File: config.mk
export PLATFORM = ihp-sg13g2
export DESIGN_NAME = param_dp_ram
export DESIGN_NICKNAME = d
export VERILOG_FILES = /design/src/rtl/basic_ram_pkg.sv /design/src/rtl/ram_rd_port.sv /design/src/rtl/param_dp_ram.sv
export SDC_FILE = /design/constraint.sdc
export NUM_CORES = 1
export LEC_CHECK = 0
export BUFFER_PORTS_ARGS = -buffer_cell sg13g2_buf_4
export CORE_ASPECT_RATIO = 0.5
export CORE_UTILIZATION = 57
export DETAILED_ROUTE_END_ITERATION = 7
export GPL_TIMING_DRIVEN = 0
export PLACE_DENSITY = 0.83
export SKIP_LAST_GASP = 1
export SYNTH_ARGS = -nofsm -noshare
export SYNTH_HDL_FRONTEND = slang
export SYNTH_HIERARCHICAL = 1
export SYNTH_SLANG_ARGS = --single-unit
File: constraint.sdc
create_clock -name clk -period 1.38 [get_ports clk]
set_clock_uncertainty 0.15 [all_clocks]
set_input_delay 0.069 -clock clk [delete_from_list [all_inputs] [get_ports clk]]
set_output_delay 0.069 -clock clk [all_outputs]
set_load 0.05 [all_outputs]
File: src/rtl/basic_ram_pkg.sv
// Shared types and helpers for the basic_ram family.
// Holds the sequencer state type, read-mode constants and the parity helper
// used by both ports of param_dp_ram.
package basic_ram_pkg;

  typedef enum logic {
    ST_CLEAR = 1'b0,
    ST_RUN   = 1'b1
  } ram_state_e;

  // Values for the RD_MODE parameter.
  localparam int RD_FIRST = 0;  // a read colliding with a write returns the old word
  localparam int WR_FIRST = 1;  // a read colliding with a write returns the new word

  // Widest data word the parity helper accepts; callers zero-extend.
  localparam int PAR_MAX_W = 64;

  // Even parity: the stored bit makes the total number of ones even.
  function automatic logic parity(input logic [PAR_MAX_W-1:0] data);
    return ^data;
  endfunction

endpackage

File: src/rtl/ram_rd_port.sv
// Read side of one RAM port: request decode, same-address collision bypass,
// and the registered dout/rvalid/perr outputs.
// Optional feature: `define RAM_PARITY_EN enables the parity check on read.
module ram_rd_port
  import basic_ram_pkg::*;
#(
  parameter int DATA_W  = 4,
  parameter int ADDR_W  = 5,
  parameter int MEM_W   = 4,
  parameter int RD_MODE = RD_FIRST
) (
  input  logic              clk,
  input  logic              rst,
  input  logic              en_i,          // sequencer finished clearing
  input  logic              cs_i,
  input  logic              we_i,
  input  logic              oe_i,
  input  logic [ADDR_W-1:0] addr_i,
  input  logic [MEM_W-1:0]  mem_rdata_i,   // array word at addr_i
  input  logic              peer_wr_i,     // other port writes this cycle
  input  logic [ADDR_W-1:0] peer_addr_i,
  input  logic [MEM_W-1:0]  peer_wdata_i,  // word the other port is storing
  output logic [DATA_W-1:0] dout_o,
  output logic              rvalid_o,
  output logic              perr_o
);

  logic              rd_req;
  logic              bypass;
  logic [MEM_W-1:0]  rd_word;
  logic [DATA_W-1:0] dout_d, dout_q;
  logic              rvalid_d, rvalid_q;
  logic              perr_d, perr_q;

  assign rd_req  = en_i & cs_i & ~we_i & oe_i;
  assign bypass  = (RD_MODE == WR_FIRST) && peer_wr_i && (peer_addr_i == addr_i);
  assign rd_word = bypass ? peer_wdata_i : mem_rdata_i;

  // Next-state for the read registers: load on a read, otherwise hold dout.
  always_comb begin
    // NOTE: every output of a combinational block gets a default first, so no path leaves it unassigned and no latch is inferred.
    dout_d   = dout_q;
    rvalid_d = 1'b0;
    perr_d   = 1'b0;
    if (rd_req) begin
      dout_d   = rd_word[DATA_W-1:0];
      rvalid_d = 1'b1;
`ifdef RAM_PARITY_EN
      perr_d   = parity(PAR_MAX_W'(rd_word[DATA_W-1:0])) != rd_word[MEM_W-1];
`endif
    end
  end

  // Read registers; reset discards any read that was in flight.
  always_ff @(posedge clk or posedge rst) begin
    // NOTE: sequential state uses non-blocking assignments so every register samples pre-edge values.
    if (rst) begin
      dout_q   <= '0;
      rvalid_q <= 1'b0;
      perr_q   <= 1'b0;
    end else begin
      dout_q   <= dout_d;
      rvalid_q <= rvalid_d;
      perr_q   <= perr_d;
    end
  end

  assign dout_o   = dout_q;
  assign rvalid_o = rvalid_q;
  assign perr_o   = perr_q;

endmodule

File: src/rtl/param_dp_ram.sv
// True dual-port synchronous RAM with a post-reset clear sweep.
// After rst release the sequencer zeroes every word (DEPTH cycles), then
// raises ready and serves ports A and B. Port A wins a same-address
// write collision; RD_MODE picks old or new data on a read/write collision.
// Optional feature: `define RAM_PARITY_EN stores an even-parity bit per word
// and reports mismatches on perr_a/perr_b; otherwise those are tied low.
module param_dp_ram
  import basic_ram_pkg::*;
#(
  parameter int DATA_W  = 4,
  parameter int DEPTH   = 32,
  parameter int ADDR_W  = $clog2(DEPTH),
  parameter int RD_MODE = RD_FIRST
) (
  input  logic              clk,
  input  logic              rst,
  output logic              ready,
  input  logic              cs_a,
  input  logic              we_a,
  input  logic              oe_a,
  input  logic [ADDR_W-1:0] addr_a,
  input  logic [DATA_W-1:0] din_a,
  output logic [DATA_W-1:0] dout_a,
  output logic              rvalid_a,
  input  logic              cs_b,
  input  logic              we_b,
  input  logic              oe_b,
  input  logic [ADDR_W-1:0] addr_b,
  input  logic [DATA_W-1:0] din_b,
  output logic [DATA_W-1:0] dout_b,
  output logic              rvalid_b,
  output logic              perr_a,
  output logic              perr_b,
  input  logic              inj_err
);

`ifdef RAM_PARITY_EN
  localparam int MEM_W = DATA_W + 1;
`else
  localparam int MEM_W = DATA_W;
`endif

  ram_state_e        state_q;
  logic [ADDR_W-1:0] ptr_q;
  logic              ready_q;
  logic [MEM_W-1:0]  mem_q [DEPTH];

  logic              wr_a, wr_b;
  logic [MEM_W-1:0]  wdata_a, wdata_b;
  logic              perr_a_int, perr_b_int;

  assign wr_a = ready_q & cs_a & we_a;
  assign wr_b = ready_q & cs_b & we_b;

`ifdef RAM_PARITY_EN
  // inj_err inverts the stored parity bit so the next read flags an error.
  assign wdata_a = {parity(PAR_MAX_W'(din_a)) ^ inj_err, din_a};
  assign wdata_b = {parity(PAR_MAX_W'(din_b)) ^ inj_err, din_b};
  assign perr_a  = perr_a_int;
  assign perr_b  = perr_b_int;
`else
  logic unused_parity;
  assign unused_parity = inj_err ^ perr_a_int ^ perr_b_int;
  assign wdata_a = din_a;
  assign wdata_b = din_b;
  assign perr_a  = 1'b0;
  assign perr_b  = 1'b0;
`endif

  // Clear sequencer: sweep every word once after reset, then stay in RUN.
  always_ff @(posedge clk or posedge rst) begin
    if (rst) begin
      state_q <= ST_CLEAR;
      ptr_q   <= '0;
      ready_q <= 1'b0;
    end else begin
      case (state_q)
        ST_CLEAR: begin
          ptr_q <= ptr_q + 1'b1;
          if (ptr_q == ADDR_W'(DEPTH - 1)) begin
            state_q <= ST_RUN;
            ready_q <= 1'b1;
          end
        end
        ST_RUN:  ready_q <= 1'b1;
        default: state_q <= ST_CLEAR;
      endcase
    end
  end

  // Storage array: clear sweep, else port writes with A applied last so it wins.
  always_ff @(posedge clk) begin
    // NOTE: the array has no reset branch so it maps onto RAM macros; the sweep zeroes it instead.
    if (state_q == ST_CLEAR) begin
      mem_q[ptr_q] <= '0;
    end else begin
      if (wr_b) mem_q[addr_b] <= wdata_b;
      if (wr_a) mem_q[addr_a] <= wdata_a;
    end
  end

  assign ready = ready_q;

  ram_rd_port #(
    .DATA_W (DATA_W),
    .ADDR_W (ADDR_W),
    .MEM_W  (MEM_W),
    .RD_MODE(RD_MODE)
  ) u_port_a (
    .clk         (clk),
    .rst         (rst),
    .en_i        (ready_q),
    .cs_i        (cs_a),
    .we_i        (we_a),
    .oe_i        (oe_a),
    .addr_i      (addr_a),
    .mem_rdata_i (mem_q[addr_a]),
    .peer_wr_i   (wr_b),
    .peer_addr_i (addr_b),
    .peer_wdata_i(wdata_b),
    .dout_o      (dout_a),
    .rvalid_o    (rvalid_a),
    .perr_o      (perr_a_int)
  );

  ram_rd_port #(
    .DATA_W (DATA_W),
    .ADDR_W (ADDR_W),
    .MEM_W  (MEM_W),
    .RD_MODE(RD_MODE)
  ) u_port_b (
    .clk         (clk),
    .rst         (rst),
    .en_i        (ready_q),
    .cs_i        (cs_b),
    .we_i        (we_b),
    .oe_i        (oe_b),
    .addr_i      (addr_b),
    .mem_rdata_i (mem_q[addr_b]),
    .peer_wr_i   (wr_a),
    .peer_addr_i (addr_a),
    .peer_wdata_i(wdata_a),
    .dout_o      (dout_b),
    .rvalid_o    (rvalid_b),
    .perr_o      (perr_b_int)
  );

endmodule
==> metrics.md, run 1 <==
| Metric | Value |
|---|---|
| Reg-to-reg setup timing slack | -340 ps |
| Gpl congestion | 0.6320 |
| Vias per cell | 7.429 |
| PD cells | roughly 570 nW/um2 |
| Core area | 30310 um2 |
| CP Class | flip-flop to flip-flop |
| H-tree depth | 5 |
| CP Capture Type | flip-flop |
| Die width | ~290 um |
| Internal power | 10.27 mW |
| Crit. Startpoint | state_q |
| Leakage | 704.8 nW |
| Reg clk slew, reported paths | 30 ps |
| Clock power frac | 40.0% |
| Period minus WS final | approximately 1700 ps |
| CP Launch Type | flip-flop |
| Tightest Hold Check Type | input pin to flip-flop |
| Area grow syn2layout | 25.09% |
| Netlist Area Pre-Place | 17950 um2 |
| Switching share of total power | 19.24% |
| Layout cell share with drive strength beyond 1 | about a quarter |
| Clock Sinks | 145 |
| Antenna-violating nets left | 0 |
| Largest net degree at the start of global routing | 17 |
| FMAX | 582.6 MHz |
| I/O Pins | 40 |
| Vias in the first global route | 8076 |
| Die H | approximately 160 um |
| Final worst slack | -336.3 ps |
| Bufs on Longest Clock Path | 3 |
| Cells after synthesis | 810 |
| Max-slew violation count | 0 |
| Root buffer cell | buf_8 |
| Ys Warns | 5 |
| Area after DPL | 19700 um2 |
| R2R depth | 9 |
| MaxCap Viol Count | 0 |
| Port Buffers | 28 |
| Final Cycle Share | 124.4% |
| Starting DRC count in detailed routing | 798 |
| Routed wl Metal3 | between 20 and 25 mm |
| Final #Nets | around 1100 |
| Fin area | 22450 um2 |
| Final setup viols | 130 |
| Final HPWL DP | between 30 and 40 mm |
| P_sw | ~2.4 mW |
| Standard-cell row count | 32 |
| WL Metal4 | 4.899 mm |
| FILL cells | 1114 |
| CP max FO | 7 |
| Via Count | 8350 |
| Fin util | 74.08% |
| Worst slew pin tran | 447.9 ps |
| TritonCTS clock tree | done |
| DRC Markers | 0 |
| Wl on Metal2 | 21.88 mm |
| Drt total wl | 50.81 mm |
| Max VDD drop | 7.616 mV |
| Slew headroom | 82.14% |
| Hold path start | din_b[3] |
| Worst-Skew Late Latency | 380 ps |
| Final hold viol count | 0 |
| Syn avg cell area | 22.16 um2 |
| RSZ-0062 raised after global routing | true |
| Status | finished, violations left |
| Crit path required time | 1490 ps |
| CP arrival | 1820 ps |
| Total Routing Usage GR | 14.21% |
| Full die area | 45890 um2 |
| Global-route wire length before repair | 70.68 mm |
| Antenna cells | 0 |
| TritonCTS Buffers | 49 |
| Num tapcells | 0 |
| Max-fanout violation count | 1 |
| First-pass DRT Iterations | 5 |
| Initial antenna violation count | 0 |
| Hold Path Depth | 5 |
| FF-to-FF Start | state_q |
| Gate power share | 11.1% |
| Sequential share of power | 48.9% |
| GR Overflow Total | 0 |
| Per-cell routed wire length | 45.21 um |
| Starting Density | between 50% and 60% |
| Failing checks | max-fanout violations, negative setup slack |
-- sequential cells by signal, summed over array words and instances, names as in the netlist --
| register | count |
|---|---|
| ready | 1 |
| state_q | 1 |
| mem_q | 128 |
| ptr_q | 5 |
| u_port_b/rvalid_o | 1 |
| u_port_a/rvalid_o | 1 |
| u_port_a/dout_o | 4 |
| u_port_b/dout_o | 4 |
-- final cells by class --
cell class                      instances  area, um2  area share, %
Inverter                               14      81.65         0.3637
Timing Repair Buffer                  129       1807          8.049
Clock inverter                         15      81.65         0.3637
Sequential cell                       145       7107          31.66
Multi-Input combinational cell        542       9609          42.80
Tie cell                              130      943.5          4.202
Buffer                                100       1317          5.867
Clock buffer                           49       1504          6.700
-- through the flow --
stage | setup slack, ps | instances | hold slack, ps | setup TNS [ps] | total power [mW]
after floorplan | -157.6 | 938 | 105.0 | -12660 | 7.064
after global placement | -379.6 | 966 | 123.0 | -23440 | 7.391
after detailed placement | -776.6 | 1015 | 126.9 | -58810 | 7.470
after CTS | -225.0 | 1107 | 12.27 | -17300 | 12.57
after global routing | -362.2 | 1124 | 13.64 | -32000 | 12.96
final | -336.3 | 1124 | 36.35 | -25030 | 12.71
-- final timing paths --
path,end
max,mem_q[9][1]
min,mem_q[3][3]
max reg2reg,mem_q[9][1]
min reg2reg,u_port_b/dout_o[0]
max in group asynchronous,ptr_q[0]
min in group asynchronous,u_port_a/rvalid_o
-- layer usage --
| metal | up-vias | share of wire [%] | GRT usage, % |
|---|---|---|---|
| Metal4 | 104 | 9.6 | 2.293 |
| Metal5 | - | 3.3 | 1.164 |
| Metal3 | 689 | 44 | 23.06 |
| Metal1 | 3650 | - | - |
| Metal2 | 3907 | 43 | 31.17 |
-- cell usage in the layout, fill, tap and decap left out, drive strengths merged, types with 4 or more instances in the layout --
cell type    count
nand3            9
a22oi           27
dlygate4sd3     14
inv             29
mux2           271
xnor2            4
buf            262
nand2           17
nor2            38
dfrbpq         145
nand3b          11
tiehi          128
o21ai           15
nand2b          13
nor4             7
mux4            64
nor2b           10
nand4            8
nor3             7
a21o             4
or2             10
and2             8
a21oi           12
-- what timing repair did --
action,CTS,global route
pin swaps,19,12
cloned,0,0
hold buffers,14,0
setup endpoints to repair,136,135
setup buffers,21,17
endpoints found under the hold margin,61,0
gates resized for setup,104,23
-- worst max-delay path, cell delays in order, from the launching register on --
cell      delay [ps]
dfrbpq_2         200
and4_2           210
buf_8             90
buf_16            70
nand3b_1          90
buf_2            120
a22oi_1          190
buf_2            180
mux2_1           170
mux2_1           120
-- power by group through the flow --
stage / Combinational, mW / Sequential (mW) / Clock (mW)
after global placement: 1.17 / 6.23 / 0
after CTS: 1.32 / 6.20 / 5.05
after floorplan: 0.856 / 6.21 / 0
after detailed placement: 1.23 / 6.24 / 0
after global routing: 1.46 / 6.23 / 5.27
final: 1.41 / 6.22 / 5.08
No activity file was read; power rests on OpenSTA's default activity.
==> run 2, diff against run 1 <==
--- a/config.mk
+++ b/config.mk
@@ -10,7 +10,7 @@
 export CORE_UTILIZATION = 57
 export DETAILED_ROUTE_END_ITERATION = 7
 export GPL_TIMING_DRIVEN = 0
-export PLACE_DENSITY = 0.83
+export PLACE_DENSITY_LB_ADDON = 0.3
 export SKIP_LAST_GASP = 1
 export SYNTH_ARGS = -nofsm -noshare
 export SYNTH_HDL_FRONTEND = slang
==> metrics.md, run 2 (synthesis gave the netlist of run 1 again) <==
| Metric | Value |
|---|---|
| Status | finished, violations left |
| Failing checks | max-fanout violations, negative setup slack |
| Max reg flops | 128 |
| CP Launch Type | flip-flop |
| Core area | roughly 30000 um2 |
| Final setup viols | 130 |
| Largest net degree at the start of global routing | 17 |
| Period minus WS final | 1629 ps |
| Switching share of total power | 18.93% |
| Crit-path slowest cell | dfrbpq_2 |
| Final Cycle Share | 118.1% |
| First-pass DRT Iterations | 5 |
| Antenna-violating nets left | 0 |
| Gr busiest metal | Metal2 |
| Metal2 Use GR | 30.45% |
| PD cells | 559.0 nW/um2 |
| TritonCTS Buffers | 49 |
| Cell Chain, Critical Path | and4_2 > buf_8 > buf_16 > nand3b_1 > buf_2 > a22oi_1 > buf_2 > mux2_1 > mux2_1 |
| Commonest non-fill, non-tap cell in the layout | mux2_1 |
| Starting Density | a little under 60% |
| R2R depth | 9 |
| Sequential share of power | around half |
| Via Count | 8076 |
| Vias per cell | 7.128 |
| Crit. Startpoint | state_q |
| Full die area | 45890 um2 |
| Die H | 160.5 um |
| Reg-to-reg setup timing slack | -250 ps |
| TritonCTS clock tree | done |
| MaxCap Viol Count | 0 |
| CP Class | flip-flop to flip-flop |
| H-tree depth | 5 |
| Metal3 Track Usage GR | 24.26% |
| Starting DRC count in detailed routing | 650 |
| Total Power | 12.66 mW |
| Final HPWL DP | between 30 and 40 mm |
| Commonest non-fill, non-tap cells in the layout | mux2_1 (266), dfrbpq_1 (143), tiehi (128) |
| Crit path required time | 1480 ps |
| Gpl congestion | 0.5966 |
| Final #Nets | 1147 |
| Gate power share | 11.1% |
| Final worst slack | -249.5 ps |
| CP arrival | 1730 ps |
| Max-slew violation count | 0 |
| Clock power frac | 40.0% |
| Biggest register | mem_q |
| CP max FO | 8 |
| Largest regs | mem_q x128, ptr_q x5 |
| Reg clk slew, reported paths | 30 ps |
| Die width | around 290 um |
| Per-cell routed wire length | 42.95 um |
| Internal power | 10.27 mW |
| Tightest Hold Check Type | input pin to flip-flop |
| RSZ-0062 raised after global routing | true |
| GR Overflow Total | 0 |
| FMAX | 613.7 MHz |
| Worst-Skew Late Latency | 370 ps |
| Critical path endpoint | mem_q[9][0] |
| Port Buffers | 28 |
| Initial antenna violation count | 0 |
| CP Capture Type | flip-flop |
| Max-fanout violation count | 1 |
| Vias in the first global route | 8055 |
| Root buffer cell | buf_8 |
| DRC Markers | 0 |
| Area grow syn2layout | 26.22% |
| Antenna cells | 0 |
| Final hold viol count | 0 |
| I/O Pins | 40 |
| Clock Sinks | 145 |
| Fin util | 74.75% |
| Post-route setup TNS | -24250 ps |
| Slew headroom | 83.04% |
| P_sw | 2.398 mW |
| Total Routing Usage GR | 13.89% |
| Standard-cell row count | 32 |
| Max VDD drop | 14.21 mV |
| Hold Slack | 31.39 ps |
| Worst slew pin tran | 425.2 ps |
| Max stage delay on crit path | 200 ps |
| Num tapcells | 0 |
| Worst R2R End | mem_q[9][0] |
| DP Worst Slack | -752.7 ps |
| FF-to-FF Start | state_q |
| Leakage | 689.3 nW |
| Drt total wl | 48.66 mm |
| Bufs on Longest Clock Path | 3 |
| Global-route wire length before repair | 69.19 mm |
| Metal4 Track Usage GR | 0.6483% |
| Layout cell share with drive strength beyond 1 | 24.36% |
[run 2: cell type report]
| cell class | count | area (um2) |
|---|---|---|
| multi-input combinational | 542 | 9635 |
| fill | 1136 | 7653 |
| sequential | 145 | 7107 |
| timing repair buffer | 139 | 1934 |
| clock buffer | 49 | 1504 |
| buffer | 99 | 1363 |
| tie | 130 | 943.5 |
| inverter | 14 | 87.09 |
| clock inverter | 15 | 81.65 |
[run 2: worst min path at each step]
stage / start / endpoint / slack [ps] / cells after the start
after floorplan: oe_a / u_port_a/rvalid_o / 110 / 3
after global routing: din_b[1] / mem_q[29][1] / 30 / 5
after CTS: din_a[1] / mem_q[0][1] / -250 / 2
final: din_b[2] / mem_q[29][2] / 30 / 5
after detailed placement: din_a[0] / mem_q[28][0] / 130 / 2
after global placement: din_a[0] / mem_q[0][0] / 130 / 2
[run 2: critical path, delay by kind of cell (launching register included)]
family / cells / cell delay [ps]
and+or+nand+nor: 2 / 300
muxes: 2 / 320
AOI/OAI and AO/OA: 1 / 110
DFF: 1 / 200
buffers and inverters: 4 / 430
[run 2: per-stage QoR]
stage	instance area (um2)	std cells
final	22650	1133
after global placement	19350	966
after detailed placement	19700	1015
after CTS	22410	1120
after global routing	22650	1133
after floorplan	18940	938
[run 2: per-layer routing]
metal | up-vias | part of all wire, % | routed length (um)
Metal5 | - | 2.4 | 1148
Metal4 | 67 | 7.6 | 3681
Metal3 | 560 | 47 | 22780
Metal2 | 3770 | 43 | 21050
Metal1 | 3679 | - | -
[run 2: repair_timing]
| action | in CTS | in global routing |
|---|---|---|
| pin swaps | 24 | 16 |
| endpoints found under the setup margin | 136 | 136 |
| hold buffers | 14 | 1 |
| setup buffers | 33 | 14 |
| gates resized for setup | 127 | 25 |
| hold endpoints to repair | 62 | 4 |
[run 2: power groups by stage]
stage / combinational (mW) / sequential (mW) / clock [mW]
2_1_floorplan: 0.856 / 6.21 / 0
3_3_place_gp: 1.17 / 6.23 / 0
3_5_place_dp: 1.23 / 6.24 / 0
4_1_cts: 1.34 / 6.19 / 5.06
5_1_grt: 1.46 / 6.21 / 5.28
6_report: 1.40 / 6.20 / 5.07
==> run 3, diff against run 2 <==
==> constraint.sdc (replaced) <==
create_clock -name clk -period 1.38 [get_ports clk]
set_clock_uncertainty 0.15 [all_clocks]
set_input_delay 0.207 -clock clk [delete_from_list [all_inputs] [get_ports clk]]
set_output_delay 0.207 -clock clk [all_outputs]
set_load 0.05 [all_outputs]
==> metrics.md, run 3 (synthesis gave the netlist of run 1 again) <==
| Metric | Value |
|---|---|
| Full die area | 45890 um2 |
| Worst slew pin tran | about 450 ps |
| Gate power share | between 10 and 15% |
| Gr busiest metal | Metal2 |
| Max reg flops | 128 |
| First-pass DRT Iterations | 5 |
| CP arrival | 1730 ps |
| Gpl congestion | between 0.6 and 0.7 |
| Status | finished, violations left |
| Period minus WS final | 1637 ps |
| Largest regs | mem_q x128, ptr_q x5 |
| Port Buffers | 28 |
| Fin util | about three quarters |
| Num tapcells | 0 |
| Largest net degree at the start of global routing | 17 |
| Leakage | 686.3 nW |
| Per-cell routed wire length | 45.48 um |
| Metal4 Track Usage GR | between 1.5 and 2% |
| Core area | around 30000 um2 |
| Final #Nets | 1148 |
| Antenna cells | 0 |
| Area grow syn2layout | 27.82% |
| Starting DRC count in detailed routing | 821 |
| Total Routing Usage GR | 14.39% |
| GR Overflow Total | 0 |
| Via Count | between 8000 and 9000 |
| Initial antenna violation count | 0 |
| Starting Density | 59.22% |
| Final hold viol count | 0 |
| TritonCTS clock tree | done |
| FILL cells | 1085 |
| Drt total wl | roughly 52 mm |
| Final setup viols | 137 |
| Slew headroom | between 80% and 90% |
| Vias per cell | 7.270 |
| Sequential share of power | 48.4% |
| H-tree depth | 5 |
| Root buffer cell | buf_8 |
| Switching share of total power | 19.68% |
| Final worst slack | -256.8 ps |
| Max-fanout violation count | 1 |
| RSZ-0062 raised after global routing | true |
| Standard-cell row count | 32 |
| Internal power | 10.29 mW |
| Failing checks | max-fanout violations, negative setup slack |
| Commonest non-fill, non-tap cells in the layout | mux2_1 (266), dfrbpq_1 (143), tiehi (128) |
| Bufs on Longest Clock Path | 3 |
| Tightest Hold Check Type | input pin to flip-flop |
| I/O Pins | 40 |
| P_sw | 2.522 mW |
| Metal2 Use GR | 31.48% |
| Crit path required time | between 1000 and 1500 ps |
| Post-route setup TNS | -24240 ps |
| Layout cell share with drive strength beyond 1 | between 20% and 30% |
| Biggest register | mem_q |
| Placed insts | approximately 1000 |
| Max VDD drop | 5.244 mV |
| Die width | 286.0 um |
| Vias in the first global route | 8184 |
| Worst-Skew Late Latency | 380 ps |
| Max-slew violation count | 0 |
| TritonCTS Buffers | 49 |
| Metal3 Track Usage GR | approximately a quarter |
| Total Power | 12.81 mW |
| Hold Slack | 27.09 ps |
| CP Launch Type | flip-flop |
| Die H | 160.5 um |
| DRC Markers | 0 |
| Clock power frac | 40.2% |
| Global-route wire length before repair | 71.47 mm |
| Commonest non-fill, non-tap cell in the layout | mux2_1 |
| CP max FO | 7 |
| CP Capture Type | flip-flop |
| MaxCap Viol Count | 0 |
| Final HPWL DP | 36.11 mm |
| PD cells | 558.5 nW/um2 |
| FMAX | a little over 600 MHz |
| Clock Sinks | 145 |
| CP Class | flip-flop to flip-flop |
| Antenna-violating nets left | 0 |
| Final Non-Filler Cells | 1134 |
| Final Cycle Share | 118.6% |
| Reg clk slew, reported paths | 30 ps |
==> run 3: routing by layer <==
layer	up-vias	part of all wire, %	wire, um
Metal2	3833	43	22370
Metal5	-	2.8	1469
Metal4	96	8.9	4582
Metal3	642	45	23150
Metal1	3673	-	-
==> run 3: power groups by stage <==
stage	registers (mW)	logic [mW]	clock network, mW
5_1_grt	6.22	1.50	5.35
3_5_place_dp	6.24	1.24	0
2_1_floorplan	6.21	0.862	0
6_report	6.21	1.45	5.15
4_1_cts	6.19	1.35	5.10
3_3_place_gp	6.23	1.18	0
==> run 3: metrics by stage <==
step / area (um2) / worst slack, ps
after global routing: 22940 / -313.3
final: 22940 / -256.8
after global placement: 19410 / -478.9
after CTS: 22510 / -223.9
after floorplan: 19000 / -157.6
after detailed placement: 19770 / -902.8
==> run 3: what timing repair did <==
action | CTS | global route
gates resized for setup | 139 | 39
setup buffers | 37 | 17
pin swaps | 24 | 20
hold endpoints to repair | 23 | 0
setup endpoints to repair | 136 | 136
hold buffers | 7 | 0
cloned | 0 | 0
==> run 3: worst max-delay path, stage by stage, from the launching register on <==
cell and delay [ps]:
dfrbpq_2 190, and4_2 120, buf_8 90, buf_16 70, or4_1 240, a22oi_1 200, buf_2 170, mux2_1 170
mux2_1 120
==> run 3: worst paths after layout <==
check / end / startpoint / cells after the start / slack [ps]
setup / recovery: mem_q[4][1] / state_q / 8 / -260
hold / removal: u_port_a/rvalid_o / oe_a / 4 / 30
setup reg to reg: mem_q[4][1] / state_q / 8 / -260
hold reg to reg: u_port_b/dout_o[1] / u_port_b/dout_o[1] / 1 / 170
max in group asynchronous: ptr_q[4] / rst / 3 / 580
min in group asynchronous: u_port_b/dout_o[1] / rst / 3 / 390
==> run 3: cell type report <==
type | count | area (um2) | share of cell area [%]
Timing Repair Buffer | 137 | 2048 | 8.929
Clock buffer | 49 | 1504 | 6.556
Tie cell | 130 | 943.5 | 4.113
Inverter | 14 | 81.65 | 0.3559
Multi-Input combinational cell | 542 | 9649 | 42.06
Clock inverter | 15 | 81.65 | 0.3559
Buffer | 102 | 1526 | 6.651
Sequential cell | 145 | 7107 | 30.98
